### src/rtl/muldiv_unit_if.sv
// Request/response bundle for muldiv_unit: operation request in, busy/done/result out.
// The slave modport is the unit side; the master modport is the requester side.
interface muldiv_unit_if #(
    parameter int XLEN = 32
);
    logic            StartE;
    logic [2:0]      funct3;
    logic [XLEN-1:0] SrcAE;
    logic [XLEN-1:0] SrcBE;
    logic            FlushE;
    logic            BusyE;
    logic            DoneE;
    logic [XLEN-1:0] ResultE;

    modport master (
        output StartE, funct3, SrcAE, SrcBE, FlushE,
        input  BusyE, DoneE, ResultE
    );

    modport slave (
        input  StartE, funct3, SrcAE, SrcBE, FlushE,
        output BusyE, DoneE, ResultE
    );
endinterface

### src/rtl/muldiv_unit.sv
// Iterative RV-style multiply/divide unit (shift-add multiply, restoring divide).
// Define MULDIV_FAST_MUL_EN to replace the iterative multiply with a single-cycle product.
module muldiv_unit #(
    parameter int XLEN = 32
) (
    input  logic         clk,
    input  logic         reset_n,
    muldiv_unit_if.slave bus
);
    localparam int CW = $clog2(XLEN) + 1;
    localparam logic [CW-1:0]   LAST = CW'(XLEN - 1);
    localparam logic [XLEN-1:0] MIN  = {1'b1, {(XLEN-1){1'b0}}};

    localparam logic [1:0] IDLE = 2'd0;
    localparam logic [1:0] MUL  = 2'd1;
    localparam logic [1:0] DIV  = 2'd2;
    localparam logic [1:0] DONE = 2'd3;

    logic [1:0]      state;
    logic [CW-1:0]   count;
    logic [2:0]      op;
    logic [XLEN-1:0] hi, lo, mag;
    logic            neg_a, neg_b;
    logic [XLEN-1:0] result;

    logic            a_signed, b_signed, sa, sb, is_div, div_zero, div_ovf;
    logic [XLEN-1:0] a_mag, b_mag, special;
    logic [XLEN:0]   mul_sum, div_shift, div_diff;
    logic [XLEN-1:0] hi_step, lo_step, final_res;

    // Magnitude product plus the sign correction, then pick the low or high half.
    function automatic logic [XLEN-1:0] mul_pick(input logic [2*XLEN-1:0] p,
                                                 input logic neg, input logic [2:0] f);
        logic [2*XLEN-1:0] s;
        s = neg ? -p : p;
        return (f[1:0] == 2'b00) ? s[XLEN-1:0] : s[2*XLEN-1:XLEN];
    endfunction

    always_comb begin
        is_div   = bus.funct3[2];
        a_signed = is_div ? !bus.funct3[0] : (bus.funct3[1:0] != 2'b11);
        b_signed = is_div ? !bus.funct3[0] : !bus.funct3[1];
        sa       = a_signed & bus.SrcAE[XLEN-1];
        sb       = b_signed & bus.SrcBE[XLEN-1];
        a_mag    = sa ? -bus.SrcAE : bus.SrcAE;
        b_mag    = sb ? -bus.SrcBE : bus.SrcBE;
        div_zero = is_div && (bus.SrcBE == '0);
        div_ovf  = is_div && !bus.funct3[0] && (bus.SrcAE == MIN) && (bus.SrcBE == '1);
        if (div_zero)
            special = bus.funct3[1] ? bus.SrcAE : '1;
        else
            special = bus.funct3[1] ? '0 : MIN;
    end

    // One iteration step; MUL shifts {hi,lo} right, DIV shifts the dividend into hi.
    always_comb begin
        mul_sum   = {1'b0, hi} + (lo[0] ? {1'b0, mag} : '0);
        div_shift = {hi, lo[XLEN-1]};
        div_diff  = div_shift - {1'b0, mag};
        if (state == MUL) begin
            hi_step = mul_sum[XLEN:1];
            lo_step = {mul_sum[0], lo[XLEN-1:1]};
        end else if (!div_diff[XLEN]) begin
            hi_step = div_diff[XLEN-1:0];
            lo_step = {lo[XLEN-2:0], 1'b1};
        end else begin
            hi_step = div_shift[XLEN-1:0];
            lo_step = {lo[XLEN-2:0], 1'b0};
        end
        if (state == MUL)
            final_res = mul_pick({hi_step, lo_step}, neg_a ^ neg_b, op);
        else if (op[1])
            final_res = neg_a ? -hi_step : hi_step;
        else
            final_res = (neg_a ^ neg_b) ? -lo_step : lo_step;
    end

`ifdef MULDIV_FAST_MUL_EN
    logic [2*XLEN-1:0] fast_prod;
    always_comb fast_prod = {{XLEN{1'b0}}, a_mag} * {{XLEN{1'b0}}, b_mag};
`endif

    always_ff @(posedge clk or negedge reset_n) begin
        if (!reset_n) begin
            state  <= IDLE;
            count  <= '0;
            op     <= '0;
            hi     <= '0;
            lo     <= '0;
            mag    <= '0;
            neg_a  <= 1'b0;
            neg_b  <= 1'b0;
            result <= '0;
        end else if (bus.FlushE) begin
            state <= IDLE;
        end else begin
            case (state)
                IDLE, DONE: begin
                    if (bus.StartE) begin
                        op    <= bus.funct3;
                        neg_a <= sa;
                        neg_b <= sb;
                        count <= '0;
                        if (div_zero || div_ovf) begin
                            result <= special;
                            state  <= DONE;
                        end else if (is_div) begin
                            hi    <= '0;
                            lo    <= a_mag;
                            mag   <= b_mag;
                            state <= DIV;
                        end else begin
`ifdef MULDIV_FAST_MUL_EN
                            result <= mul_pick(fast_prod, sa ^ sb, bus.funct3);
                            state  <= DONE;
`else
                            hi    <= '0;
                            lo    <= b_mag;
                            mag   <= a_mag;
                            state <= MUL;
`endif
                        end
                    end else begin
                        state <= IDLE;
                    end
                end
                MUL, DIV: begin
                    hi <= hi_step;
                    lo <= lo_step;
                    if (count == LAST) begin
                        result <= final_res;
                        state  <= DONE;
                    end else begin
                        count <= count + 1'b1;
                    end
                end
                default: state <= IDLE;
            endcase
        end
    end

    assign bus.BusyE   = (state == MUL) || (state == DIV);
    assign bus.DoneE   = (state == DONE);
    assign bus.ResultE = result;
endmodule

### src/flat_wrapper.sv
// flat-port wrapper written by rule: the top's interface ports become plain ports
module muldiv_unit_flat 
#(
    parameter int XLEN = 32
)
  (clk, reset_n, bus_StartE, bus_funct3, bus_SrcAE, bus_SrcBE, bus_FlushE, bus_BusyE, bus_DoneE, bus_ResultE);
  muldiv_unit_if #(.XLEN(XLEN)) bus_i ();
  input  logic clk;
  input  logic reset_n;
  input wire logic [$bits(bus_i.StartE)-1:0] bus_StartE;
  input wire logic [$bits(bus_i.funct3)-1:0] bus_funct3;
  input wire logic [$bits(bus_i.SrcAE)-1:0] bus_SrcAE;
  input wire logic [$bits(bus_i.SrcBE)-1:0] bus_SrcBE;
  input wire logic [$bits(bus_i.FlushE)-1:0] bus_FlushE;
  output wire logic [$bits(bus_i.BusyE)-1:0] bus_BusyE;
  output wire logic [$bits(bus_i.DoneE)-1:0] bus_DoneE;
  output wire logic [$bits(bus_i.ResultE)-1:0] bus_ResultE;
  assign bus_i.StartE = bus_StartE;
  assign bus_i.funct3 = bus_funct3;
  assign bus_i.SrcAE = bus_SrcAE;
  assign bus_i.SrcBE = bus_SrcBE;
  assign bus_i.FlushE = bus_FlushE;
  assign bus_BusyE = bus_i.BusyE;
  assign bus_DoneE = bus_i.DoneE;
  assign bus_ResultE = bus_i.ResultE;
  muldiv_unit #(.XLEN(XLEN)) u_core (.clk(clk), .reset_n(reset_n), .bus(bus_i));
endmodule
### config.mk
export PLATFORM = ihp-sg13g2
export DESIGN_NAME = muldiv_unit_flat
export DESIGN_NICKNAME = d
export VERILOG_FILES = /design/src/rtl/muldiv_unit_if.sv /design/src/rtl/muldiv_unit.sv /design/src/flat_wrapper.sv
export SDC_FILE = /design/constraint.sdc
export NUM_CORES = 1
export LEC_CHECK = 0
export BUFFER_PORTS_ARGS = -buffer_cell sg13g2_buf_4
export CAP_MARGIN = 20
export CORE_ASPECT_RATIO = 0.8
export CORE_MARGIN = 25
export CORE_UTILIZATION = 45
export DETAILED_ROUTE_END_ITERATION = 6
export PLACE_DENSITY = 0.66
export RECOVER_POWER = 50
export SYNTH_ARGS = -nofsm -noshare
export SYNTH_HDL_FRONTEND = slang
export SYNTH_SLANG_ARGS = --single-unit
### constraint.sdc
create_clock -name clk -period 9.1 [get_ports clk]
set_input_delay 1.365 -clock clk [delete_from_list [all_inputs] [get_ports clk]]
set_output_delay 1.365 -clock clk [all_outputs]
set_load 0.005 [all_outputs]
==> results.py, run 1 <==
metrics = {
    "status": {
        "status": "finished, violations left",
        "failed_checks": "max-fanout violations",
    },
    "timing": {
        "slew_viol_final": 0,
        "report.final.setup_viol": 0,
        "slew-limit-headroom": 0.7018,
        "timing.fmax_mhz": 202.7,
        "min_period_ns": 4.932,
        "fin_setup_tns_ns": 0,
        "drv_fanout": 1,
        "skew_ns": 0.006446,
        "rsz0062_at_grt": "false",
        "hold_viol": 0,
        "layout_worst_path_cycle_share": 0.5420,
        "worstMarginPinSlew_ns": 0.7478,
    },
    "global_routing": {
        "grt_pass1_vias": 21330,
        "grt_util_metal3": 0.2304,
        "grt-ovfl-total": 0,
        "grt_antenna_before_repair": 0,
        "grt_max_degree": 17,
        "grt_use_metal4": 0.006847,
        "use_metal2": 0.2562,
        "busiest_layer": "Metal2",
        "grt_pass1_wl_um": 155300,
        "gr-usage-all-layers": 0.1236,
    },
    "detailed_routing": {
        "remaining_drc_errors": 0,
        "detail_route.wl_per_cell_um": 35.03,
        "viasPerCell": 7.298,
        "drtAntennaViolNets": 0,
        "drt-initial-drc-count": 2042,
        "drt-total-wl_um": 105300,
        "vias": 21940,
        "dr.pass1.iters": 7,
    },
    "run": {
        "drv_cap": 0,
    },
    "clock_network": {
        "cts_tree": "done",
        "cts-root-buf": "buf_16",
        "cts_made_buffers": 49,
        "clock_path_buffers": 3,
        "cts_setup_buffers": 0,
        "ctsResizeCount": 0,
        "numClockSinks": 140,
        "cts_htree_levels": 5,
        "cts_hold_buffers": 0,
        "clk_pin_slew_ns": 0.02,
        "insertion_delay_ns": 0.29,
    },
    "synth": {
        "synth_comb_area_leader": "simple AND/OR/NAND/NOR gates",
        "synthCells": 2973,
        "synth-seq-cells": 140,
        "avgSynthCellArea_um2": 11.65,
        "synth-main-ff-cell": "dfrbpq_1",
        "synth_xor_area_frac": 0.08212,
        "ys_warn_count": 1,
        "synth_cell_types": 37,
        "synth-seq-area-share": 0.1980,
        "synthSimpleGateAreaFrac": 0.3145,
        "synthMuxAreaShare": 0.05028,
        "synth_compound_area_frac": 0.2294,
        "synth_nets": 3044,
        "synth_area_um2": 34650,
    },
    "die": {
        "dieArea_um2": 107400,
        "rows": 65,
        "core-area_um2": 76070,
        "boundaryPins": 105,
        "taps": 0,
        "die_y_um": 298.2,
        "die_x_um": 360.2,
        "initial_core_util": 0.4555,
    },
    "power_and_ir_drop": {
        "p_per_area_nw_per_um2": 147.4,
        "vdd_drop_max_v": 0.005296,
        "power_w": 0.005417,
        "p_leak_nw": 2636,
    },
    "worst_setup_path": {
        "crit_fanout": 8,
        "critPathKind": "reg2reg",
        "required_ns": 9.25,
        "start_kind": "flop",
        "critPathArrivalTime_ns": 5.08,
        "critPathCaptureType": "flop",
    },
    "placement": {
        "gp_congestion": 0.6104,
        "dp_hpwl_um": 88150,
        "port_buffers": 104,
    },
    "final_layout": {
        "area_delta_synth_final_pct": 6.064,
        "n_antenna_cell": 0,
        "layout-drive-gt1-share": 0.04558,
        "fin_nets": 3067,
        "fillCellCount": 4665,
    },
    "hold_path": {
        "worstHoldPathType": "reg2reg",
    },
}
==> sequential cells by signal, indices dropped and copies added, names as in the netlist <==
register	flops
u_core.state	2
u_core.bus.ResultE	32
u_core.neg_a	1
u_core.mag	32
u_core.lo	32
u_core.neg_b	1
u_core.hi	32
u_core.op	2
u_core.count	6
==> worst max-delay path, cell delays in order, from the launching register on <==
cell,delay [ns]
dfrbpq_1,0.26
nor2b_1,0.16
a221oi_1,0.08
o21ai_1,0.38
nand4_1,0.50
and4_1,0.23
a221oi_1,0.26
a21o_1,0.23
buf_1,0.25
a21oi_1,0.11
a221oi_1,0.36
nand4_1,0.57
nor4_2,0.40
buf_1,0.26
a21oi_1,0.12
xnor2_1,0.14
a221oi_1,0.36
a22oi_1,0.13
==> worst paths after layout <==
path                                              startpoint                                  to  slack, ns  cells past startpoint
min reg2reg                u_core.bus.ResultE[7]$_DFFE_PN0P_   u_core.bus.ResultE[7]$_DFFE_PN0P_       0.29                      2
max                                 u_core.hi[0]$_DFFE_PN0P_  u_core.bus.ResultE[20]$_DFFE_PN0P_       4.17                     17
min in group asynchronous                            reset_n  u_core.bus.ResultE[27]$_DFFE_PN0P_       1.38                      1
max reg2reg                         u_core.hi[0]$_DFFE_PN0P_  u_core.bus.ResultE[20]$_DFFE_PN0P_       4.17                     17
min                        u_core.bus.ResultE[7]$_DFFE_PN0P_   u_core.bus.ResultE[7]$_DFFE_PN0P_       0.29                      2
max in group asynchronous                            reset_n          u_core.mag[20]$_DFFE_PN0P_       6.48                      6
==> routing by layer <==
metal	vias up	routed length, um
Metal1	10360	-
Metal2	10280	42900
Metal3	1216	54120
Metal4	78	7104
Metal5	-	1180
==> synth_stat cells, types with 2 or more instances <==
| cell type | count | area share |
|---|---|---|
| nand2_1 | 361 | 0.076 |
| o21ai_1 | 347 | 0.091 |
| buf_1 | 264 | 0.055 |
| a21oi_1 | 241 | 0.063 |
| nor2_1 | 199 | 0.042 |
| dfrbpq_1 | 140 | 0.20 |
| xnor2_1 | 136 | 0.057 |
| inv_1 | 114 | 0.018 |
| buf_2 | 97 | 0.025 |
| nand3_1 | 97 | 0.025 |
| mux2_1 | 96 | 0.050 |
| nor3_1 | 89 | 0.023 |
| and2_1 | 82 | 0.021 |
| a221oi_1 | 79 | 0.033 |
| a22oi_1 | 70 | 0.022 |
| nand2b_1 | 69 | 0.018 |
| xor2_1 | 60 | 0.025 |
| nand4_1 | 54 | 0.017 |
| a21o_1 | 50 | 0.018 |
| nor4_1 | 47 | 0.015 |
| nor2b_1 | 45 | 0.012 |
| and3_1 | 38 | 0.014 |
| buf_4 | 38 | 0.016 |
| or2_1 | 35 | 0.0092 |
| or3_1 | 26 | 0.0095 |
| and4_1 | 24 | 0.010 |
| nand3b_1 | 21 | 0.0077 |
| or4_1 | 21 | 0.0088 |
| buf_8 | 12 | 0.0082 |
| nor4_2 | 5 | 0.0031 |
| nor3_2 | 4 | 0.0019 |
| a21oi_2 | 3 | 0.0013 |
| a21o_2 | 2 | 0.00084 |
| buf_16 | 2 | 0.0026 |
| inv_2 | 2 | 0.00042 |
| nor2b_2 | 2 | 0.00073 |
==> cells in the final DEF (no fill, tap or decap), types with 70 or more instances in the layout <==
cell type	n
a221oi_1	79
nand2_1	361
o21ai_1	347
nor3_1	89
nor2_1	199
a21oi_1	241
nand3_1	97
and2_1	82
xnor2_1	136
inv_1	126
dfrbpq_1	140
a22oi_1	70
buf_1	283
mux2_1	96
==> where the power goes <==
group | internal (W) | total (W) | switching [W]
clock | 0.000783 | 0.00107 | 0.000288
sequential | 0.00104 | 0.00120 | 0.000162
combinational | 0.00103 | 0.00314 | 0.00211
total | 0.00285 | 0.00542 | 0.00256
==> cell families (layout without fill, tap and decap cells) <==
logic type / count (synthesis) / count (layout)
AOI/OAI and AO/OA: 792 / 792
xor gates and xnor gates: 196 / 196
buffers and inverters: 529 / 562
DFF: 140 / 140
muxes: 96 / 96
and+or+nand+nor: 1220 / 1220
==> per-stage QoR <==
step | instances | setup slack [ns] | utilization | instance area [um2] | hold WS (ns)
after CTS | 3006 | 4.396 | 0.4833 | 36760 | 0.2905
final | 3006 | 4.168 | 0.4831 | 36750 | 0.2893
after global routing | 3006 | 3.935 | 0.4831 | 36750 | 0.3049
after detailed placement | 2945 | 4.279 | 0.4532 | 34470 | 0.2839
after floorplan | 2973 | 5.206 | - | 34650 | 0.2649
after global placement | 2945 | 4.420 | 0.4532 | 34470 | 0.2737
==> cell type report <==
class | instances | area (um2) | area share
sequential | 140 | 6858 | 0.1866
inverter | 116 | 635.0 | 0.01728
timing repair buffer | 385 | 3534 | 0.09618
multi-input combinational | 2304 | 23430 | 0.6376
clock inverter | 12 | 65.32 | 0.001778
clock buffer | 49 | 2223 | 0.06048
Note: power is estimated with default switching activity, not from simulation.
==> inputs of run 2 (changes only) <==
- clock period: 9.1 -> 4.8 ns (I/O delays scaled with it)
==> results.py, run 2 (synthesis results as in run 1) <==
metrics = {
    "status": {
        "status": "finished, violations left",
        "failed_checks": "max-fanout violations",
    },
    "detailed_routing": {
        "vias": 22280,
        "remaining_drc_errors": 0,
        "dr.pass1.iters": 5,
        "dr_wl_metal3_um": 54490,
        "viasPerCell": 7.396,
        "drt-total-wl_um": 107900,
        "wl_metal4_um": 8254,
        "drt-initial-drc-count": 2076,
        "wl_metal2_um": 42620,
        "drtAntennaViolNets": 0,
        "detail_route.wl_per_cell_um": 35.80,
    },
    "power_and_ir_drop": {
        "p_sw_w": 0.004851,
        "internal_power_w": 0.005425,
        "p_sw_frac": 0.4720,
        "power_frac_comb": 0.581,
        "vdd_drop_max_v": 0.008633,
        "p_per_area_nw_per_um2": 279.3,
        "power_w": 0.01028,
        "p_leak_nw": 2638,
        "clkPwrFrac": 0.199,
        "seq_power_share": 0.220,
    },
    "clock_network": {
        "cts_setup_buffers": 0,
        "insertion_delay_ns": 0.30,
        "numClockSinks": 140,
        "cts_htree_levels": 5,
        "cts_hold_buffers": 0,
        "cts_made_buffers": 49,
        "ctsResizeCount": 0,
        "clock_path_buffers": 3,
        "clk_pin_slew_ns": 0.02,
        "cts_tree": "done",
        "cts-root-buf": "buf_16",
    },
    "global_routing": {
        "grt_max_degree": 17,
        "gr-usage-all-layers": 0.1262,
        "grt_pass1_wl_um": 157300,
        "grt_pass1_vias": 21360,
        "grt_antenna_before_repair": 0,
        "grt-ovfl-total": 0,
    },
    "hold_path": {
        "worstHoldPathType": "reg2reg",
        "hold_start": "u_core.mag[22]$_DFFE_PN0P_",
        "worstHoldPathCells": 2,
        "min_to": "u_core.mag[22]$_DFFE_PN0P_",
    },
    "final_layout": {
        "fillCellCount": 4635,
        "n_antenna_cell": 0,
        "multiInputGateArea_um2": 23430,
        "seqCellArea_um2": 6858,
        "layout_commonest_cell": "nand2_1",
        "layout_common_cells": "nand2_1 (361), o21ai_1 (347), buf_1 (284), a21oi_1 (241), nor2_1 (199)",
        "area_delta_synth_final_pct": 6.242,
        "fin_nets": 3074,
        "layout-drive-gt1-share": 0.04812,
    },
    "die": {
        "die_y_um": 298.2,
        "initial_core_util": 0.4555,
        "core-area_um2": 76070,
        "dieArea_um2": 107400,
        "rows": 65,
        "taps": 0,
        "boundaryPins": 105,
        "die_x_um": 360.2,
    },
    "timing": {
        "worstMarginPinSlew_ns": 0.7088,
        "slew-limit-headroom": 0.7173,
        "min_period_ns": 4.532,
        "layout_worst_path_cycle_share": 0.9441,
        "rsz0062_at_grt": "false",
        "report.final.setup_viol": 0,
        "fin_setup_tns_ns": 0,
        "timing.fmax_mhz": 220.7,
        "hold_viol": 0,
        "skew_ns": 0.007510,
        "drv_fanout": 1,
        "slew_viol_final": 0,
    },
    "worst_setup_path": {
        "r2r_setup_slack_ns": 0.27,
        "worst_r2r_startpoint": "u_core.hi[0]$_DFFE_PN0P_",
        "ff2ff_path_depth": 17,
        "required_ns": 4.97,
        "regToRegEndpoint": "u_core.bus.ResultE[15]$_DFFE_PN0P_",
        "crit_fanout": 8,
        "critPathCaptureType": "flop",
        "critPathArrivalTime_ns": 4.70,
        "start_kind": "flop",
        "critPathKind": "reg2reg",
    },
    "placement": {
        "dp_hpwl_um": 89520,
        "port_buffers": 104,
        "gp_congestion": 0.6106,
    },
    "run": {
        "drv_cap": 0,
    },
}
## run 2: cell types whose count changed in the layout (fill, tap and decap cells not counted)
cell	previous run	this run
buf_2	0	6
buf_1	283	284
dlygate4sd2_1	33	31
buf_4	69	71
## run 2: metrics by stage
step                instance area (um2)  std cells    util  hold slack, ns  setup WS [ns]
global placement                  34540       2952  0.4540          0.2740         0.6745
floorplan                         34650       2973       -          0.2649          1.551
finish                            36810       3013  0.4839          0.2833         0.2684
detailed placement                34540       2952  0.4540          0.2804         0.5198
global route                      36810       3013  0.4839          0.3068        0.01643
CTS                               36820       3013  0.4841          0.2864         0.4956
## run 2: how the worst max path moves through the flow
stage,start,end,slack (ns)
CTS,u_core.hi[0]$_DFFE_PN0P_,u_core.bus.ResultE[15]$_DFFE_PN0P_,0.50
global placement,u_core.hi[0]$_DFFE_PN0P_,u_core.bus.ResultE[24]$_DFFE_PN0P_,0.67
floorplan,bus_SrcBE[0],u_core.bus.ResultE[24]$_DFFE_PN0P_,1.55
finish,u_core.hi[0]$_DFFE_PN0P_,u_core.bus.ResultE[15]$_DFFE_PN0P_,0.27
global route,u_core.mag[6]$_DFFE_PN0P_,u_core.bus.ResultE[18]$_DFFE_PN0P_,0.02
detailed placement,u_core.mag[6]$_DFFE_PN0P_,u_core.bus.ResultE[21]$_DFFE_PN0P_,0.52
## run 2: layer usage
metal / share of wire / up-vias / track usage
Metal2: 0.40 / 10420 / 0.2595
Metal3: 0.51 / 1352 / 0.2314
Metal4: 0.077 / 118 / 0.007082
Metal5: 0.023 / - / 0.008219
Metal1: - / 10390 / -
## run 2: cell type report
type                    count  area share
repair buffers            392     0.09770
clock inverters            12    0.001775
clock buffers              49     0.06038
inverters                 116     0.01725
multi-input cells        2304      0.6366
flip-flops and latches    140      0.1863
## run 2: power groups by stage
stage	clock (W)	sequential (W)	combinational [W]
after detailed placement	0	0.00225	0.00570
after CTS	0.00205	0.00225	0.00573
after global routing	0.00210	0.00228	0.00639
after global placement	0	0.00224	0.00559
after floorplan	0	0.00204	0.00484
final	0.00205	0.00226	0.00597
## run 2: worst max-delay path, cell delays in order (launching register included)
cell	delay [ns]
dfrbpq_1	0.25
nor2b_1	0.16
a221oi_1	0.08
o21ai_1	0.33
nand4_1	0.46
and4_1	0.23
a221oi_1	0.26
a21oi_2	0.22
buf_1	0.18
or2_1	0.13
a221oi_1	0.41
nand4_1	0.55
nor4_2	0.42
buf_1	0.22
a21oi_1	0.11
mux2_1	0.19
and4_1	0.17
a22oi_1	0.06
